**config.mk**
```make
export PLATFORM = asap7
export DESIGN_NAME = awb_gain_calc
export DESIGN_NICKNAME = d
export VERILOG_FILES = /design/src/rtl/awb_pkg.sv /design/src/rtl/seq_divider.sv /design/src/rtl/awb_gain_calc.sv
export SDC_FILE = /design/constraint.sdc
export NUM_CORES = 1
export LEC_CHECK = 0
export ABC_AREA = 0
export BUFFER_PORTS_ARGS = -buffer_cell BUFx2_ASAP7_75t_R
export CAP_MARGIN = 20
export CORE_ASPECT_RATIO = 0.75
export CORE_UTILIZATION = 45
export CORNER = WC
export DETAILED_ROUTE_END_ITERATION = 7
export GPL_ROUTABILITY_DRIVEN = 0
export SYNTH_ARGS = -nofsm -noshare
export SYNTH_HDL_FRONTEND = slang
export SYNTH_HIERARCHICAL = 1
export SYNTH_MINIMUM_KEEP_SIZE = 0
export SYNTH_SLANG_ARGS = --single-unit
```
**constraint.sdc**
```tcl
# times in ps, capacitances in fF
create_clock -name clk -period 1724 [get_ports clk]
set_input_delay 344.8 -clock clk [delete_from_list [all_inputs] [get_ports clk]]
set_output_delay 344.8 -clock clk [all_outputs]
set_load 1 [all_outputs]
```
**src/rtl/awb_pkg.sv**
```systemverilog
`default_nettype none
// ============================================================================
// Module   : awb_pkg
// Brief    : Mode encodings and FSM state type for the AWB gain calculator.
// Revision : 1.0
// ============================================================================
package awb_pkg;

  localparam logic [1:0] AWB_GREEN_REF  = 2'd0;
  localparam logic [1:0] AWB_EXT_TARGET = 2'd1;
  localparam logic [1:0] AWB_GRAY_WORLD = 2'd2;

  typedef enum logic [2:0] {
    ST_IDLE  = 3'd0,
    ST_LOAD  = 3'd1,
    ST_DIV   = 3'd2,
    ST_STORE = 3'd3,
    ST_DONE  = 3'd4
  } awb_state_e;

endpackage
`default_nettype wire

```
**src/rtl/seq_divider.sv**
```systemverilog
`default_nettype none
// ============================================================================
// Module   : seq_divider
// Brief    : Unsigned restoring divider, one quotient bit per cycle.
// Revision : 1.0
// ============================================================================
module seq_divider #(
  parameter int W = 18
) (
  input  logic         clk,
  input  logic         rst_n,
  input  logic         start,
  input  logic [W-1:0] num,
  input  logic [W-1:0] den,
  output logic         busy,
  output logic         done,
  output logic [W-1:0] quo
);

  localparam int CW = $clog2(W + 1);

  logic [W-1:0]  r_quo;
  logic [W-1:0]  r_rem;
  logic [W-1:0]  r_den;
  logic [CW-1:0] r_cnt;
  logic [W:0]    w_shift;
  logic [W:0]    w_diff;
  logic          w_ge;

  // Dividend bits shift out of the top of r_quo as quotient bits shift in.
  // A zero divisor makes every trial subtraction succeed: quotient all-ones.
  assign w_shift = {r_rem, r_quo[W-1]};
  assign w_ge    = (w_shift >= {1'b0, r_den});
  assign w_diff  = w_shift - {1'b0, r_den};

  assign busy = (r_cnt != '0);
  assign done = (r_cnt == CW'(1));
  assign quo  = r_quo;

  always_ff @(posedge clk or negedge rst_n) begin
    if (!rst_n) begin
      r_quo <= '0;
      r_rem <= '0;
      r_den <= '0;
      r_cnt <= '0;
    end else if (start) begin
      r_quo <= num;
      r_rem <= '0;
      r_den <= den;
      r_cnt <= CW'(W);
    end else if (busy) begin
      r_rem <= w_ge ? w_diff[W-1:0] : w_shift[W-1:0];
      r_quo <= {r_quo[W-2:0], w_ge};
      r_cnt <= r_cnt - CW'(1);
    end
  end

endmodule
`default_nettype wire

```
**src/rtl/awb_gain_calc.sv**
```systemverilog
`default_nettype none
// ============================================================================
// Module   : awb_gain_calc
// Brief    : Per-channel AWB gain calculator (green-ref / external / gray-world).
// Revision : 1.0
// ============================================================================
module awb_gain_calc
  import awb_pkg::*;
#(
  parameter int MEAN_W = 8,
  parameter int FRAC_W = 8,
  parameter int GAIN_W = 16
) (
  input  logic              clk,
  input  logic              rst_n,
  input  logic              valid_i,
  output logic              ready_o,
  input  logic [1:0]        mode_i,
  input  logic [MEAN_W-1:0] r_mean_i,
  input  logic [MEAN_W-1:0] g_mean_i,
  input  logic [MEAN_W-1:0] b_mean_i,
  input  logic [MEAN_W-1:0] k_mean_i,
  output logic              valid_o,
  input  logic              ready_i,
  output logic [GAIN_W-1:0] k_r_o,
  output logic [GAIN_W-1:0] k_g_o,
  output logic [GAIN_W-1:0] k_b_o,
  output logic [2:0]        sat_o
);

  localparam int DEN_W = MEAN_W + 2;
  localparam int NUM_W = MEAN_W + 2 + FRAC_W;

  awb_state_e        r_state, w_next;
  logic [1:0]        r_mode;
  logic [MEAN_W-1:0] r_r, r_g, r_b, r_k;
  logic [1:0]        r_ch;
  logic [GAIN_W-1:0] r_stg_r, r_stg_g, r_stg_b;
  logic [2:0]        r_stg_sat;
  logic              r_valid;

  logic [MEAN_W-1:0] w_mean;
  logic [DEN_W-1:0]  w_base, w_den_base;
  logic [NUM_W-1:0]  w_num, w_den, w_quo;
  logic              w_start, w_div_busy, w_div_done;
  logic [GAIN_W-1:0] w_gain, w_clamp;
  logic              w_ovf, w_sat;

  always_comb begin
    w_mean = r_r;
    case (r_ch)
      2'd1:    w_mean = r_g;
      2'd2:    w_mean = r_b;
      default: w_mean = r_r;
    endcase
  end

  // Reserved mode 3 takes the default arm, i.e. green-reference.
  always_comb begin
    w_base     = DEN_W'(r_g);
    w_den_base = DEN_W'(w_mean);
    if (r_mode == AWB_EXT_TARGET) begin
      w_base = DEN_W'(r_k);
    end else if (r_mode == AWB_GRAY_WORLD) begin
      w_base     = DEN_W'(r_r) + DEN_W'(r_g) + DEN_W'(r_b);
      w_den_base = (DEN_W'(w_mean) << 1) + DEN_W'(w_mean);
    end
  end

  assign w_num   = {w_base, {FRAC_W{1'b0}}};
  assign w_den   = NUM_W'(w_den_base);
  assign w_start = (r_state == ST_LOAD);

  seq_divider #(.W(NUM_W)) u_div (
    .clk   (clk),
    .rst_n (rst_n),
    .start (w_start),
    .num   (w_num),
    .den   (w_den),
    .busy  (w_div_busy),
    .done  (w_div_done),
    .quo   (w_quo)
  );

  generate
    if (GAIN_W >= NUM_W) begin : g_zext
      assign w_ovf  = 1'b0;
      assign w_gain = GAIN_W'(w_quo);
    end else begin : g_trunc
      assign w_ovf  = |w_quo[NUM_W-1:GAIN_W];
      assign w_gain = w_quo[GAIN_W-1:0];
    end
  endgenerate

  // A zero mean must saturate even when the all-ones quotient fits GAIN_W.
  assign w_sat   = w_ovf | (w_mean == '0);
  assign w_clamp = w_sat ? {GAIN_W{1'b1}} : w_gain;

  assign ready_o = (r_state == ST_IDLE);
  assign valid_o = r_valid;

  always_comb begin
    w_next = r_state;
    case (r_state)
      ST_IDLE:  if (valid_i) w_next = ST_LOAD;
      ST_LOAD:  w_next = ST_DIV;
      ST_DIV: begin
        if (w_div_done)       w_next = ST_STORE;
        else if (!w_div_busy) w_next = ST_LOAD;
      end
      ST_STORE: w_next = (r_ch == 2'd2) ? ST_DONE : ST_LOAD;
      ST_DONE:  if (r_valid && ready_i) w_next = ST_IDLE;
      default:  w_next = ST_IDLE;
    endcase
  end

  always_ff @(posedge clk or negedge rst_n) begin
    if (!rst_n) r_state <= ST_IDLE;
    else        r_state <= w_next;
  end

  always_ff @(posedge clk or negedge rst_n) begin
    if (!rst_n) begin
      r_mode    <= '0;
      r_r       <= '0;
      r_g       <= '0;
      r_b       <= '0;
      r_k       <= '0;
      r_ch      <= '0;
      r_stg_r   <= '0;
      r_stg_g   <= '0;
      r_stg_b   <= '0;
      r_stg_sat <= '0;
      r_valid   <= 1'b0;
      k_r_o     <= '0;
      k_g_o     <= '0;
      k_b_o     <= '0;
      sat_o     <= '0;
    end else begin
      if (r_state == ST_IDLE && valid_i) begin
        r_mode <= mode_i;
        r_r    <= r_mean_i;
        r_g    <= g_mean_i;
        r_b    <= b_mean_i;
        r_k    <= k_mean_i;
        r_ch   <= '0;
      end
      if (r_state == ST_STORE) begin
        case (r_ch)
          2'd0:    r_stg_r <= w_clamp;
          2'd1:    r_stg_g <= w_clamp;
          default: r_stg_b <= w_clamp;
        endcase
        r_stg_sat[r_ch] <= w_sat;
        r_ch            <= r_ch + 2'd1;
      end
      // All three gains publish together one cycle into DONE.
      if (r_state == ST_DONE && !r_valid) begin
        r_valid <= 1'b1;
        k_r_o   <= r_stg_r;
        k_g_o   <= r_stg_g;
        k_b_o   <= r_stg_b;
        sat_o   <= r_stg_sat;
      end else if (r_valid && ready_i) begin
        r_valid <= 1'b0;
      end
    end
  end

endmodule
`default_nettype wire

```
==> run summary, run 1 <==
Worst-Skew Late Latency -> 116 ps
pwr dens -> 4140 nW/um^2
Slew @ Worst Pin -> 269 ps
dominant cells by area after synthesis -> DFFASRHQNx1, NAND2x1, OA21x2
unrepaired setup endpoints after global routing -> false
Pre-Repair DR Iteration Count -> 4
Flop pwr share -> 0.299
Fmax -> 1.27 GHz
Final Non-Filler Cells -> 1589
area of the multi-input gates -> 81.9 um^2
Synth top area share -> 0.448
TritonCTS clock tree -> built
CTS Hold Buffers Added -> 0
CP Cell Sequence -> XOR2x2, NOR2x1, AOI221x1, AND4x1, AND4x1, OR3x1, OR2x2, OA21x2
total of fill cells in the finished design -> 1966
Starting Density -> 0.454
Total Neg Setup Slack -> 0 ps
Yosys warning count -> 33
detailed-route DRC error count -> 0
Antenna Cells -> 0
area grow syn2layout -> 11.7%
Placed Cells -> 1568
crit-path max cell delay -> 154 ps
I/O pins -> 91
Leak -> 1650 nW
top cells by count, synth -> DFFASRHQNx1, NAND2x1, INVx1
routed len/inst -> 2.20 um
max-slew violations -> 0
most frequent cell on the critical path -> AND4x1
outcome -> finished clean
Place WS -> 934 ps
sequential area share after synthesis -> 0.448
fraction of layout cells with a size suffix above 1 -> 0.292
switching share of total power -> 0.388
count leader, synth -> DFFASRHQNx1
# Max-Cap Violations -> 0
Post-Synthesis Cells -> 1198
Setup CP Type -> reg2reg
largest net degree at the start of global routing -> 87
die area -> 461 um^2
NetSw -> 306 uW
vias per std cell -> 7.26
Vias -> 11500
max_slew headroom -> 0.158
gr ovfl total -> 0
Die Height -> 18.8 um
Resize count post-CTS -> 0
syn_area_per_cell -> 0.142 um^2
Tmin final -> 789 ps
Yosys cell types -> 45
CP Capture Type -> register
crit-path leading delay family -> simple AND/OR/NAND/NOR gates
Post-CTS Setup Bufs -> 0
Max VDD drop -> 0.00145 V
Bufs and invs on worst path -> 0
clk slew on worst S/H paths -> 30 ps
Antenna Nets Post-Route -> 0
final net count -> 1507
CP Data Arrival Time -> 867 ps
reg-to-reg slack, setup -> 935 ps
CP max-delay cell -> DFFASRHQNx1
Core Area -> 375 um^2
clk sinks -> 201
vias in the first global route -> 10100
Tcrit/Tclk final -> 0.458
clock share of power -> 0.105
WL final -> 3500 um
#FFs+latches synth -> 201
Async S/R FF share, synth -> 1.00
Clock Skews -> 11.5 ps
fin worst setup slack -> 935 ps
Hold Crit Class -> reg2reg
global-route wire length before repair -> 5410 um
Pint -> 479 uW
register area -> 76.2 um^2
DP Wirelength -> 2530 um
worst-path maximum fanout -> 19
final hold vios -> 0
CTS Buf Count -> 13
critical path startpoint category -> register
Synth area leader -> DFFASRHQNx1
total track usage -> 0.0903
number of H-tree levels -> 1
Post-Syn Area -> 170 um^2
clk root buf -> BUFx8
Max clock buf depth -> 3
count of buffers from port buffering -> 90
number of DRC markers in iteration 0 -> 277
combinational power share -> 0.597
# rows -> 62
chip width -> 24.5 um
Critical Path RT -> 1802 ps
Setup violations, final -> 0
Main synth FF type -> DFFASRHQNx1
==> worst reg2reg max path: stages, from the launching register on <==
cell         delay (ps)
DFFASRHQNx1         154
XOR2x2              100
NOR2x1               33
AOI221x1            109
AND4x1               79
AND4x1               50
OR3x1               115
OR2x2                80
OA21x2               35
==> placed cells by master (no fill, tap or decap), drive strengths merged, types with 6 or more instances in the layout <==
cell       Yosys  layout
XOR2          11      11
AND3          49      49
OAI21         15      15
AOI211         7       7
OR3           29      29
NOR3           6       6
AO32          16      16
XNOR2         41      41
BUF           69     117
NOR2          29      29
FA            10      10
INV          147     152
TIEHI          2     201
AOI221         6       6
AO21         106     106
AO22           9       9
AND2          58      58
NAND2        150     150
AND4          16      16
OA21         115     115
OA211         36      36
OR2           23      23
TIELO          1      16
OAI22          6       6
MAJ           11      11
DFFASRHQN    201     201
AO221         13      13
==> routing by layer <==
layer,wire length [um],GRT usage,vias to the layer above
M2,1530,0.245,6631
M5,69,0.0132,0
M6,0,0,0
M1,-,-,4276
M7,0,0,-
M3,1620,0.167,557
M4,289,0.0202,73
==> flip-flops by register name, indices dropped and copies added (netlist names), 3 cells and up <==
| name | count |
|---|---|
| r_state | 3 |
| r_b | 8 |
| r_stg_b | 16 |
| u_div/r_den | 18 |
| r_stg_r | 16 |
| r_stg_g | 16 |
| k_r_o | 16 |
| k_g_o | 16 |
| u_div/r_rem | 18 |
| r_g | 8 |
| sat_o | 3 |
| u_div/quo | 18 |
| r_k | 8 |
| r_r | 8 |
| u_div/r_cnt | 5 |
| k_b_o | 16 |
| r_stg_sat | 3 |
==> logic make-up after synthesis <==
kind of cell	Yosys count	synth area share
AND/OR/NAND/NOR	366	0.194
flip-flops	201	0.448
other	3	0.000771
buffers and inverters	216	0.0706
XOR/XNOR	52	0.0492
adder cells (fa/ha/maj)	21	0.0205
AO/OA/AOI/OAI	339	0.217
==> power groups by stage <==
stage	Sequential (mW)	Combinational [mW]	Clock, mW
5_1_grt	0.239	0.493	0.0864
6_report	0.235	0.469	0.0822
4_1_cts	0.235	0.471	0.0834
2_1_floorplan	0.227	0.425	0
3_3_place_gp	0.237	0.467	0
3_5_place_dp	0.237	0.469	0
==> layout make-up <==
cell class | count | share of cell area
Multi-Input combinational cell | 778 | 0.431
Sequential cell | 201 | 0.401
Tie cell | 217 | 0.0499
Timing Repair Buffer | 101 | 0.0401
Inverter | 147 | 0.0342
Clock buffer | 16 | 0.0227
Tap cell | 124 | 0.0190
Clock inverter | 5 | 0.00276
==> through the flow <==
| stage | instance area (um^2) | hold WS (ps) | power (mW) | utilization |
|---|---|---|---|---|
| 4_1_cts | 190 | 88.4 | 0.789 | 0.507 |
| 5_1_grt | 190 | 90.8 | 0.818 | 0.507 |
| 2_1_floorplan | 180 | 83.2 | 0.652 | - |
| 3_5_place_dp | 185 | 88.6 | 0.706 | 0.494 |
| 6_report | 190 | 87.4 | 0.787 | 0.507 |
| 3_3_place_gp | 185 | 86.8 | 0.704 | 0.494 |
==> worst paths after layout <==
kind,cells past startpoint,end,from
setup reg to reg,8,r_stg_g[2],r_ch[0]
hold reg to reg,1,valid_o,valid_o
setup / recovery,8,r_stg_g[2],r_ch[0]
max in group asynchronous,2,k_r_o[7],rst_n
min in group asynchronous,1,u_div/r_den[16],rst_n
hold / removal,1,valid_o,valid_o
Power figures use the tool's default switching activity.
==> run 2: changes to the inputs <==
--- a/config.mk
+++ b/config.mk
@@ -5,7 +5,7 @@
 export SDC_FILE = /design/constraint.sdc
 export NUM_CORES = 1
 export LEC_CHECK = 0
-export ABC_AREA = 0
+export ABC_AREA = 1
 export BUFFER_PORTS_ARGS = -buffer_cell BUFx2_ASAP7_75t_R
 export CAP_MARGIN = 20
 export CORE_ASPECT_RATIO = 0.75
==> constraint.sdc (replaced) <==
# times in ps, capacitances in fF
create_clock -name clk -period 750 [get_ports clk]
set_input_delay 150 -clock clk [delete_from_list [all_inputs] [get_ports clk]]
set_output_delay 150 -clock clk [all_outputs]
set_load 1 [all_outputs]
==> run summary, run 2 <==
outcome -> finished clean
switching share of total power -> 0.443
Leak -> 1740 nW
Fmax -> 1.42 GHz
Core Area -> 377 um^2
global-route wire length before repair -> 5310 um
syn_area_per_cell -> 0.141 um^2
CTS Buf Count -> 13
WL final -> 3310 um
Resize count post-CTS -> 0
Synth top area share -> 0.444
Starting Density -> 0.455
Total Neg Setup Slack -> 0 ps
Tcrit/Tclk final -> 0.942
DR WL M3 -> 1500 um
DP Wirelength -> 2480 um
area grow syn2layout -> 13.0%
Yosys warning count -> 33
die area -> 464 um^2
final core occ -> 0.515
WL M2 -> 1520 um
total track usage -> 0.0860
routed len/inst -> 2.02 um
worst setup path start -> r_g[1]
CP Data Arrival Time -> 788 ps
critical path startpoint category -> register
Synth area leader -> DFFASRHQNx1
# rows -> 62
Clock Skews -> 10.3 ps
fraction of layout cells with a size suffix above 1 -> 0.197
dominant cells by area after synthesis -> DFFASRHQNx1, AO21x1, NOR2x1
NetSw -> 808 uW
Critical Path RT -> 832 ps
Final Cell Area -> 194 um^2
Final Non-Filler Cells -> 1639
Vias -> 11200
Post-Place Cell Area -> 189 um^2
count of buffers from port buffering -> 90
CTS Hold Buffers Added -> 0
#FFs+latches synth -> 201
Tmin final -> 706 ps
chip width -> 24.6 um
# Max-Cap Violations -> 0
Yosys cell types -> 39
max-slew violations -> 0
Post-Syn Area -> 172 um^2
number of DRC markers in iteration 0 -> 282
number of H-tree levels -> 1
combinational power share -> 0.627
Placed Cells -> 1618
Post-CTS Setup Bufs -> 0
Setup violations, final -> 0
vias in the first global route -> 10100
Max clock buf depth -> 3
max_slew headroom -> 0.337
worst-path maximum fanout -> 3
detailed-route DRC error count -> 0
Die Height -> 18.9 um
Worst-Skew Late Latency -> 114 ps
clk slew on worst S/H paths -> 24 ps
Slew @ Worst Pin -> 212 ps
clock share of power -> 0.103
Main synth FF type -> DFFASRHQNx1
sequential area share after synthesis -> 0.444
Antenna Cells -> 0
CP Capture Type -> register
Pint -> 1.02 mW
pwr dens -> 9410 nW/um^2
final net count -> 1557
final hold vios -> 0
Setup CP Type -> reg2reg
top cells by count, synth -> DFFASRHQNx1, INVx1, AO21x1, NOR2x1, OAI21x1
Async S/R FF share, synth -> 1.00
largest net degree at the start of global routing -> 65
Pre-Repair DR Iteration Count -> 3
TritonCTS clock tree -> built
Max VDD drop -> 0.00275 V
Flop pwr share -> 0.270
I/O pins -> 91
vias per std cell -> 6.85
most used cells in the layout excluding fill and tap cells -> DFFASRHQNx1, TIEHIx1, INVx1
M4 WL -> 222 um
Hold Crit Class -> in2async
gr ovfl total -> 0
count leader, synth -> DFFASRHQNx1
hold slack -> 49.4 ps
unrepaired setup endpoints after global routing -> false
clk root buf -> BUFx8
clk sinks -> 201
Post-Synthesis Cells -> 1220
Antenna Nets Post-Route -> 0
FF-to-FF Start -> r_g[1]
[run 2: cell count changes after synthesis, moves of 24 or more]
cell / delta
OA211x2: -34
OR3x1: -24
OAI21x1: +67
NOR2x1: +120
AOI21x1: +73
NAND2x1: -77
AO21x1: +44
OA21x2: -98
XNOR2x2: -27
[run 2: logic make-up (layout without fill, tap and decap cells)]
group,Yosys count,after routing,share of synthesized area
DFF,201,201,0.444
AOI/OAI and AO/OA,356,356,0.220
buffers and inverters,221,302,0.0701
xor gates and xnor gates,46,46,0.0431
and+or+nand+nor,380,380,0.208
other,3,217,0.000764
adders and majority gates,13,13,0.0142
[run 2: through the flow]
step | power [mW] | setup WS (ps)
after floorplan | 1.50 | 82.4
after global placement | 1.64 | 58.3
after detailed placement | 1.65 | 49.6
after CTS | 1.84 | 45.3
after global routing | 1.91 | 15.6
final | 1.83 | 43.9
[run 2: final cells by class]
cell class / count / area (um^2)
Fill cell: 2097 / 183
Tie cell: 217 / 9.49
Timing Repair Buffer: 113 / 8.66
Sequential cell: 201 / 76.2
Clock inverter: 3 / 0.481
Inverter: 168 / 7.60
Tap cell: 124 / 3.62
Multi-Input combinational cell: 795 / 83.3
Clock buffer: 18 / 4.59
[run 2: per-layer routing]
layer | GRT usage | vias to the layer above | part of all wire
M7 | 0 | - | 0
M6 | 0 | 0 | 0
M5 | 0.0126 | 0 | 0.021
M4 | 0.0157 | 78 | 0.067
M3 | 0.158 | 496 | 0.45
M2 | 0.238 | 6392 | 0.46
M1 | - | 4261 | -
[run 2: power by group through the flow]
| stage | Combinational [mW] | Sequential, mW | Clock [mW] |
|---|---|---|---|
| floorplan | 1.02 | 0.484 | 0 |
| global placement | 1.14 | 0.498 | 0 |
| detailed placement | 1.15 | 0.499 | 0 |
| CTS | 1.15 | 0.494 | 0.191 |
| global route | 1.21 | 0.501 | 0.199 |
| finish | 1.15 | 0.493 | 0.188 |
[run 2: path summary, 6_finish.rpt]
path / to / slack [ps] / cells after the start
max: u_div/quo[15] / 44 / 14
min: k_r_o[9] / 49 / 1
max reg2reg: u_div/quo[15] / 44 / 14
min reg2reg: valid_o / 81 / 1
max in group asynchronous: u_div/r_den[6] / 497 / 2
min in group clk: valid_o / 51 / 2
[run 2: worst max-delay path, stage by stage, from the launching register on]
cell	delay [ps]
DFFASRHQNx1	101
INVx1	43
FAx1	101
NOR2x1	56
FAx1	72
MAJx2	61
INVx1	14
AOI21x1	25
INVx1	17
AO21x1	34
XNOR2x2	39
AO21x1	35
OAI21x1	13
AND2x2	33
AO221x1	28
==> run 3: changes to the inputs <==
--- a/config.mk
+++ b/config.mk
@@ -5,7 +5,6 @@
 export SDC_FILE = /design/constraint.sdc
 export NUM_CORES = 1
 export LEC_CHECK = 0
-export ABC_AREA = 1
 export BUFFER_PORTS_ARGS = -buffer_cell BUFx2_ASAP7_75t_R
 export CAP_MARGIN = 20
 export CORE_ASPECT_RATIO = 0.75
==> run summary, run 3 (synthesized netlist as in run 1, its figures left out) <==
Core Area -> 375 um^2
WL final -> 3510 um
Leak -> 1690 nW
# Max-Cap Violations -> 0
Pre-Repair DR Iteration Count -> 4
clk root buf -> BUFx8
pwr dens -> 9530 nW/um^2
die area -> 461 um^2
final core occ -> 0.513
Starting Density -> 0.454
vias per std cell -> 7.17
WL M2 -> 1570 um
CTS Buf Count -> 14
Final Cell Area -> 192 um^2
Hold Crit Class -> in2async
outcome -> finished clean
Critical Path RT -> 854 ps
max_slew headroom -> 0.157
total track usage -> 0.0907
DR top layer -> M5
reg-to-reg slack, setup -> 67 ps
CP Data Arrival Time -> 786 ps
CP max-delay cell -> DFFASRHQNx1
clk slew on worst S/H paths -> 24 ps
clk sinks -> 201
count of buffers from port buffering -> 90
Setup CP Type -> reg2reg
CP Capture Type -> register
chip width -> 24.5 um
crit-path leading delay family -> compound AO/OA/AOI/OAI gates
FF-to-FF Start -> r_ch[0]
unrepaired setup endpoints after global routing -> false
detailed-route DRC error count -> 0
Setup violations, final -> 0
routed len/inst -> 2.18 um
largest net degree at the start of global routing -> 76
Max clock buf depth -> 3
Worst Reg-to-Reg Cells -> 10
vias in the first global route -> 10100
Clock Skews -> 10.2 ps
CTS Hold Buffers Added -> 0
Fmax -> 1.46 GHz
final net count -> 1522
max-slew violations -> 0
Antenna Cells -> 0
total of fill cells in the finished design -> 1995
global-route wire length before repair -> 5450 um
crit-path max cell delay -> 150 ps
worst-path maximum fanout -> 11
gr ovfl total -> 0
CP Cell Sequence -> XOR2x2, NOR2x1, AO221x1, OR4x1, AO221x1, NAND2x1, AO32x1, XNOR2x2, AND2x2, AO21x1
most frequent cell on the critical path -> AO221x1
Pwr Total -> 1.83 mW
worst r2r dst -> u_div/r_den[7]
area grow syn2layout -> 13.0%
critical path startpoint category -> register
Total Neg Setup Slack -> 0 ps
Tmin final -> 683 ps
Max VDD drop -> 0.00295 V
most used cells in the layout excluding fill and tap cells -> DFFASRHQNx1, TIEHIx1, NAND2x1
DR WL M3 -> 1620 um
Bufs and invs on worst path -> 0
Tcrit/Tclk final -> 0.910
Slew @ Worst Pin -> 270 ps
Post-CTS Setup Bufs -> 0
Worst-Skew Late Latency -> 116 ps
final hold vios -> 0
TritonCTS clock tree -> built
DP Wirelength -> 2570 um
# rows -> 62
number of DRC markers in iteration 0 -> 323
Vias -> 11500
Resize count post-CTS -> 0
fraction of layout cells with a size suffix above 1 -> 0.300
M4 WL -> 250 um
hold slack -> 37.1 ps
I/O pins -> 91
Crit path depth -> 10
Antenna Nets Post-Route -> 0
Post-Place Cell Area -> 186 um^2
number of H-tree levels -> 1
Die Height -> 18.8 um
==> run 3: cell types whose count changed in the layout (fill, tap and decap cells not counted), moves of 43 or more <==
cell / previous run / this run
AOI21x1: 74 / 1
AO21x1: 148 / 105
OAI21x1: 82 / 15
NAND2x1: 73 / 150
NOR2x1: 149 / 29
OA21x2: 17 / 115
==> run 3: worst max-delay path by stage <==
stage / startpoint / end / slack (ps)
after floorplan: r_g[3] / u_div/quo[16] / 120
after detailed placement: r_ch[0] / u_div/r_den[7] / 75
after global routing: r_ch[0] / u_div/r_den[7] / 44
after global placement: r_ch[0] / u_div/r_den[7] / 85
after CTS: r_ch[0] / u_div/r_den[7] / 66
final: r_ch[0] / u_div/r_den[7] / 67
==> run 3: metal layers <==
layer  GRT usage  vias to the layer above
M2         0.246                     6622
M6             0                        0
M1             -                     4310
M7             0                        -
M3         0.168                      515
M5        0.0130                        0
M4        0.0202                       73
==> run 3: final cells by class <==
class / count / area [um^2] / area share
clock buffer: 20 / 5.10 / 0.0265
clock inverter: 4 / 0.889 / 0.00462
inverter: 147 / 6.50 / 0.0338
multi-input combinational: 778 / 81.9 / 0.426
sequential: 201 / 76.2 / 0.396
tap: 124 / 3.62 / 0.0188
tie: 217 / 9.49 / 0.0493
timing repair buffer: 115 / 8.68 / 0.0451
==> run 3: worst reg2reg max path: stages (launching register included) <==
cell and delay (ps):
DFFASRHQNx1 150, XOR2x2 101, NOR2x1 34, AO221x1 76
OR4x1 71, AO221x1 57, NAND2x1 24, AO32x1 41
XNOR2x2 54, AND2x2 30, AO21x1 32
==> run 3: stage by stage <==
stage | setup WS (ps) | instances
after floorplan | 120 | 1412
after global placement | 85.0 | 1582
after detailed placement | 75.1 | 1582
after CTS | 65.7 | 1606
after global routing | 43.7 | 1606
final | 67.3 | 1606
==> run 3: power by group <==
part / internal, mW / leakage [nW] / switching, mW
clock network: 0.114 / 118 / 0.0935
logic: 0.575 / 1080 / 0.509
registers: 0.434 / 491 / 0.106
total: 1.12 / 1690 / 0.709
